## src/rtl/mode_reporter.sv

```systemverilog
// mode_reporter: UART 8N1 transmitter that reports the active waveform mode
// to the host as "<char>\r\n" on every mode change or query pulse.
module mode_reporter #(
  parameter int unsigned CLK_FREQ     = 12_000_000,
  parameter int unsigned BAUD         = 115200,
  parameter int unsigned CLKS_PER_BIT = CLK_FREQ / BAUD
) (
  input  logic       clk,
  input  logic       rst,
  input  logic [2:0] mode,
  input  logic       query,
  output logic       tx,
  output logic       busy,
  output logic       msg_done
);

  localparam int unsigned CNT_W = (CLKS_PER_BIT > 1) ? $clog2(CLKS_PER_BIT) : 1;
  localparam logic [CNT_W-1:0] CNT_LAST = CNT_W'(CLKS_PER_BIT - 1);

  localparam logic [2:0] RESET_MODE = 3'b001;
  localparam logic [7:0] CHAR_CR    = 8'h0D;
  localparam logic [7:0] CHAR_LF    = 8'h0A;
  localparam logic [1:0] LAST_IDX   = 2'd2;
  localparam logic [2:0] LAST_BIT   = 3'd7;

  typedef enum logic [1:0] {
    S_IDLE,
    S_START,
    S_DATA,
    S_STOP
  } state_e;

  state_e           state_q;
  logic [CNT_W-1:0] baud_q;
  logic [2:0]       bit_q;
  logic [1:0]       idx_q;
  logic [7:0]       shift_q;
  logic             pending_q;
  logic [2:0]       prev_mode_q;
  logic             tx_q;
  logic             busy_q;
  logic             done_q;

  logic             event_c;
  logic             bit_end_c;
  logic [7:0]       char_c;
  logic [7:0]       next_byte_d;
  logic [1:0]       next_idx_d;

  // ASCII encoding of the mode value
  function automatic logic [7:0] encode_mode(input logic [2:0] m);
    case (m)
      3'b001:  return 8'h41;
      3'b010:  return 8'h42;
      default: return 8'h3F;
    endcase
  endfunction

  // Event detect, bit boundary and byte source for the following frame
  always_comb begin
    event_c     = query | (mode != prev_mode_q);
    bit_end_c   = (baud_q == CNT_LAST);
    char_c      = encode_mode(mode);
    next_idx_d  = 2'(idx_q + 2'd1);
    next_byte_d = (idx_q == 2'd0) ? CHAR_CR : CHAR_LF;
  end

  // Transmit FSM with pending-event capture and registered line outputs
  always_ff @(posedge clk or posedge rst) begin
    if (rst) begin
      state_q     <= S_IDLE;
      baud_q      <= '0;
      bit_q       <= '0;
      idx_q       <= '0;
      shift_q     <= '0;
      pending_q   <= 1'b0;
      prev_mode_q <= RESET_MODE;
      tx_q        <= 1'b1;
      busy_q      <= 1'b0;
      done_q      <= 1'b0;
    end else begin
      prev_mode_q <= mode;
      done_q      <= 1'b0;

      // Events during a message collapse into one sticky request
      if (state_q != S_IDLE && event_c) begin
        pending_q <= 1'b1;
      end

      case (state_q)
        S_IDLE: begin
          baud_q <= '0;
          if (event_c || pending_q) begin
            shift_q   <= char_c;
            idx_q     <= 2'd0;
            bit_q     <= 3'd0;
            pending_q <= 1'b0;
            tx_q      <= 1'b0;
            busy_q    <= 1'b1;
            state_q   <= S_START;
          end
        end

        S_START: begin
          if (bit_end_c) begin
            baud_q  <= '0;
            tx_q    <= shift_q[0];
            shift_q <= {1'b0, shift_q[7:1]};
            bit_q   <= 3'd0;
            state_q <= S_DATA;
          end else begin
            baud_q <= baud_q + CNT_W'(1);
          end
        end

        S_DATA: begin
          if (bit_end_c) begin
            baud_q <= '0;
            if (bit_q == LAST_BIT) begin
              tx_q    <= 1'b1;
              state_q <= S_STOP;
            end else begin
              bit_q   <= 3'(bit_q + 3'd1);
              tx_q    <= shift_q[0];
              shift_q <= {1'b0, shift_q[7:1]};
            end
          end else begin
            baud_q <= baud_q + CNT_W'(1);
          end
        end

        S_STOP: begin
          if (bit_end_c) begin
            baud_q <= '0;
            if (idx_q != LAST_IDX) begin
              // Next byte follows straight on, no idle gap
              idx_q   <= next_idx_d;
              shift_q <= next_byte_d;
              tx_q    <= 1'b0;
              state_q <= S_START;
            end else begin
              busy_q  <= 1'b0;
              done_q  <= 1'b1;
              state_q <= S_IDLE;
            end
          end else begin
            baud_q <= baud_q + CNT_W'(1);
          end
        end

        default: begin
          state_q <= S_IDLE;
        end
      endcase
    end
  end

  assign tx       = tx_q;
  assign busy     = busy_q;
  assign msg_done = done_q;

endmodule

```

## config.mk

```make
export PLATFORM = ihp-sg13g2
export DESIGN_NAME = mode_reporter
export DESIGN_NICKNAME = d
export VERILOG_FILES = /design/src/rtl/mode_reporter.sv
export SDC_FILE = /design/constraint.sdc
export NUM_CORES = 1
export LEC_CHECK = 0
export ABC_CLOCK_PERIOD_IN_PS = 1300
export BUFFER_PORTS_ARGS = -buffer_cell sg13g2_buf_4
export CORE_MARGIN = 22
export CORE_UTILIZATION = 53
export DETAILED_ROUTE_END_ITERATION = 10
export PLACE_DENSITY = 0.73
export SYNTH_ARGS = -nofsm -noshare
export SYNTH_HDL_FRONTEND = slang
export SYNTH_SLANG_ARGS = --single-unit
```

## constraint.sdc

```tcl
create_clock -name clk -period 1.3 [get_ports clk]
set_input_delay 0.26 -clock clk [delete_from_list [all_inputs] [get_ports clk]]
set_output_delay 0.26 -clock clk [all_outputs]
set_load 0.005 [all_outputs]
```

==> impl_metrics.env <==
export IMPL_status="completed"
export IMPL_n_fill_cell=265
export IMPL_grt_use_total=0.0468
export IMPL_ys_flop_type="dfrbpq_1"
export IMPL_synthXorXnorAreaFrac=0.0428
export IMPL_drc=0
export IMPL_synth_area_leaders="dfrbpq_1 (51%), o21ai_1 (6.0%), mux2_1 (4.7%), a21oi_1 (4.0%), nand2_1 (3.5%)"
export IMPL_synth_compound_area_frac=0.134
export IMPL_yosys_area_top_type="dfrbpq_1"
export IMPL_vias_per_cell=6.49
export IMPL_ioPinCount=9
export IMPL_worst_ep_arrival_time_ps=1290
export IMPL_hold_viol=0
export IMPL_drv_fanout=0
export IMPL_gp_congestion=0.479
export IMPL_min_period_over_period=0.922
export IMPL_cts_buffer_depth=2
export IMPL_cp_num_buf_inv=1
export IMPL_antenna_found_initial=0
export IMPL_cts_sinks=28
export IMPL_layout_common_cells="dfrbpq_1 (27), o21ai_1 (18), buf_1 (15)"
export IMPL_leakagePower_nw=129
export IMPL_final_area_mm2=0.00296
export IMPL_tns_ps=0
export IMPL_drt_antenna_violating_nets=0
export IMPL_dr_pass1_iters=4
export IMPL_routedWlPerCell_um=22.7
export IMPL_synth_cells=165
export IMPL_mostFrequentLayoutCell="dfrbpq_1"
export IMPL_vias=1214
export IMPL_insertedDiodeCount=0
export IMPL_synth_seq_cells=28
export IMPL_dr_first_iter_drc_count=55
export IMPL_crit_chain="nand4_1, nor3_2, buf_1, nand2_1, mux2_1, a21o_1"
export IMPL_critPathKind="reg -> reg"
export IMPL_worst_slack_ps=101
export IMPL_dp_hpwl_mm=3.26
export IMPL_synth_nets=171
export IMPL_cap_violations=0
export IMPL_cts_buffers=5
export IMPL_yosys_area_share_simple=0.223
export IMPL_critPathRequiredTime_ps=1390
export IMPL_drt_total_wl_mm=4.24
export IMPL_grt_max_degree=9
export IMPL_maxSlewViolCount=0
export IMPL_synth_cell_types=27
export IMPL_setup_violations_final=0
export IMPL_rsz0062_at_grt="no"
export IMPL_nWellTaps=0
export IMPL_period_needed_ps=1200
export IMPL_placementRows=18
export IMPL_dieArea_mm2=0.0133
export IMPL_max_vdd_ir_drop_mv=4.52
export IMPL_die_h_um=116
export IMPL_clk_latency_ps=200
export IMPL_grt_pass1_vias=1218
export IMPL_nNetsFinal=195
export IMPL_post_place_ws_ps=84.4
export IMPL_cts_setup_buffers=0
export IMPL_overflow=0
export IMPL_skew_ps=2.23
export IMPL_syn_cell_area_mm2=0.00271
export IMPL_avgSynthCellArea_um2=16.4
export IMPL_tritoncts="done"
export IMPL_p_per_area_mw_per_mm2=492
export IMPL_postPlaceCellArea_mm2=0.00288
export IMPL_cp_end_kind="flip-flop"
export IMPL_max_stage_delay_ps=210
export IMPL_synthMuxAreaShare=0.0468
export IMPL_yosysWarnings=1
export IMPL_crit_family="simple AND/OR/NAND/NOR gates"
export IMPL_synth_comb_area_leader="simple AND/OR/NAND/NOR gates"
export IMPL_cts_max_level=2
export IMPL_worst_slew_pin_slew_ps=241
export IMPL_startpoint_type="flip-flop"
export IMPL_layout_drive_gt1_share=0.0963
export IMPL_r2r_slack_ps=100
export IMPL_port_buffers=8
export IMPL_slowest_stage="dfrbpq_1"
export IMPL_timing_fmax_mhz=834
export IMPL_root_buffer="buf_4"
export IMPL_core_area_mm2=0.00483
export IMPL_crit_path_max_fanout=8
export IMPL_start_util=0.561
export IMPL_area_growth_pct=9.16
export IMPL_clk_pin_slew_ps=50
export IMPL_ys_seq_area_frac=0.506
export IMPL_grt_pass1_wl_mm=6.99
export IMPL_die_width_um=116
export IMPL_min_path_type="in -> reg"
export IMPL_synth_top_area_share=0.506
export IMPL_relSlewSlack=0.904
## flip-flops by register name, indices dropped and copies added, names as in the netlist
signal	count
baud_q	7
state_q	2
busy	1
idx_q	2
tx	1
bit_q	3
pending_q	1
shift_q	7
prev_mode_q	3
msg_done	1
## final timing paths
| kind | startpoint | endpoint | cells after the start |
|---|---|---|---|
| worst max-delay path | baud_q[5] | idx_q[0] | 6 |
| worst min-delay path | mode[2] | prev_mode_q[2] | 1 |
| worst max register to register | baud_q[5] | idx_q[0] | 6 |
| worst min register to register | busy | busy | 2 |
| max in group asynchronous | rst | pending_q | 3 |
| min in group asynchronous | rst | baud_q[6] | 2 |
## Yosys cell counts (all sizes together), types with 2 or more instances
cell    number
inv         11
a21oi       12
nor2b        3
o21ai       18
nor3         6
buf          7
nand3        5
a221oi       3
a21o         3
nand3b       2
xor2         3
xnor2        5
and2         5
dfrbpq      28
nor2        10
nand2b       9
nand4        3
nand2       13
mux2         7
and3         2
or2          6
## routing by layer
layer   up-vias  global-route usage  routed length [um]  share of wire
Metal3       45              0.0716                1860           0.44
Metal4        0            0.000350                 165          0.039
Metal5        -                   0                   0              0
Metal1      634                   -                   -              -
Metal2      535               0.121                2220           0.52
## area by class of cell
cell class	count	area, um2	area share
clock buffer	5	72.6	0.0245
inverter	11	59.9	0.0202
multi-input combinational	119	1220	0.412
sequential	28	1370	0.464
timing repair buffer	24	234	0.0790
## timing repair
item                                    CTS  global route
gates resized for setup                   0             3
endpoints found under the setup margin    0             1
hold buffers                              0             0
endpoints found under the hold margin     0             0
## metrics by stage
stage / cells / hold slack (ps) / utilization / total power, W
finish: 187 / 156 / 0.613 / 0.00146
global route: 187 / 140 / 0.613 / 0.00150
CTS: 187 / 152 / 0.610 / 0.00146
detailed placement: 182 / 287 / 0.595 / 0.00115
global placement: 182 / 282 / 0.595 / 0.00115
floorplan: 165 / 270 / - / 0.00113
## power breakdown
group	total, W	internal [W]	switching [W]
combinational	0.0000336	0.0000136	0.0000200
clock	0.000320	0.000142	0.000178
sequential	0.00110	0.00110	0.00000119
total	0.00146	0.00126	0.000199
## cell families (layout without fill, tap and decap cells)
logic type,after synthesis,in the layout
flip-flops,28,28
XOR/XNOR,8,8
AO/OA/AOI/OAI,37,37
AND/OR/NAND/NOR,67,67
multiplexers,7,7
buffers and inverters,18,40
Power figures use the tool's default switching activity.
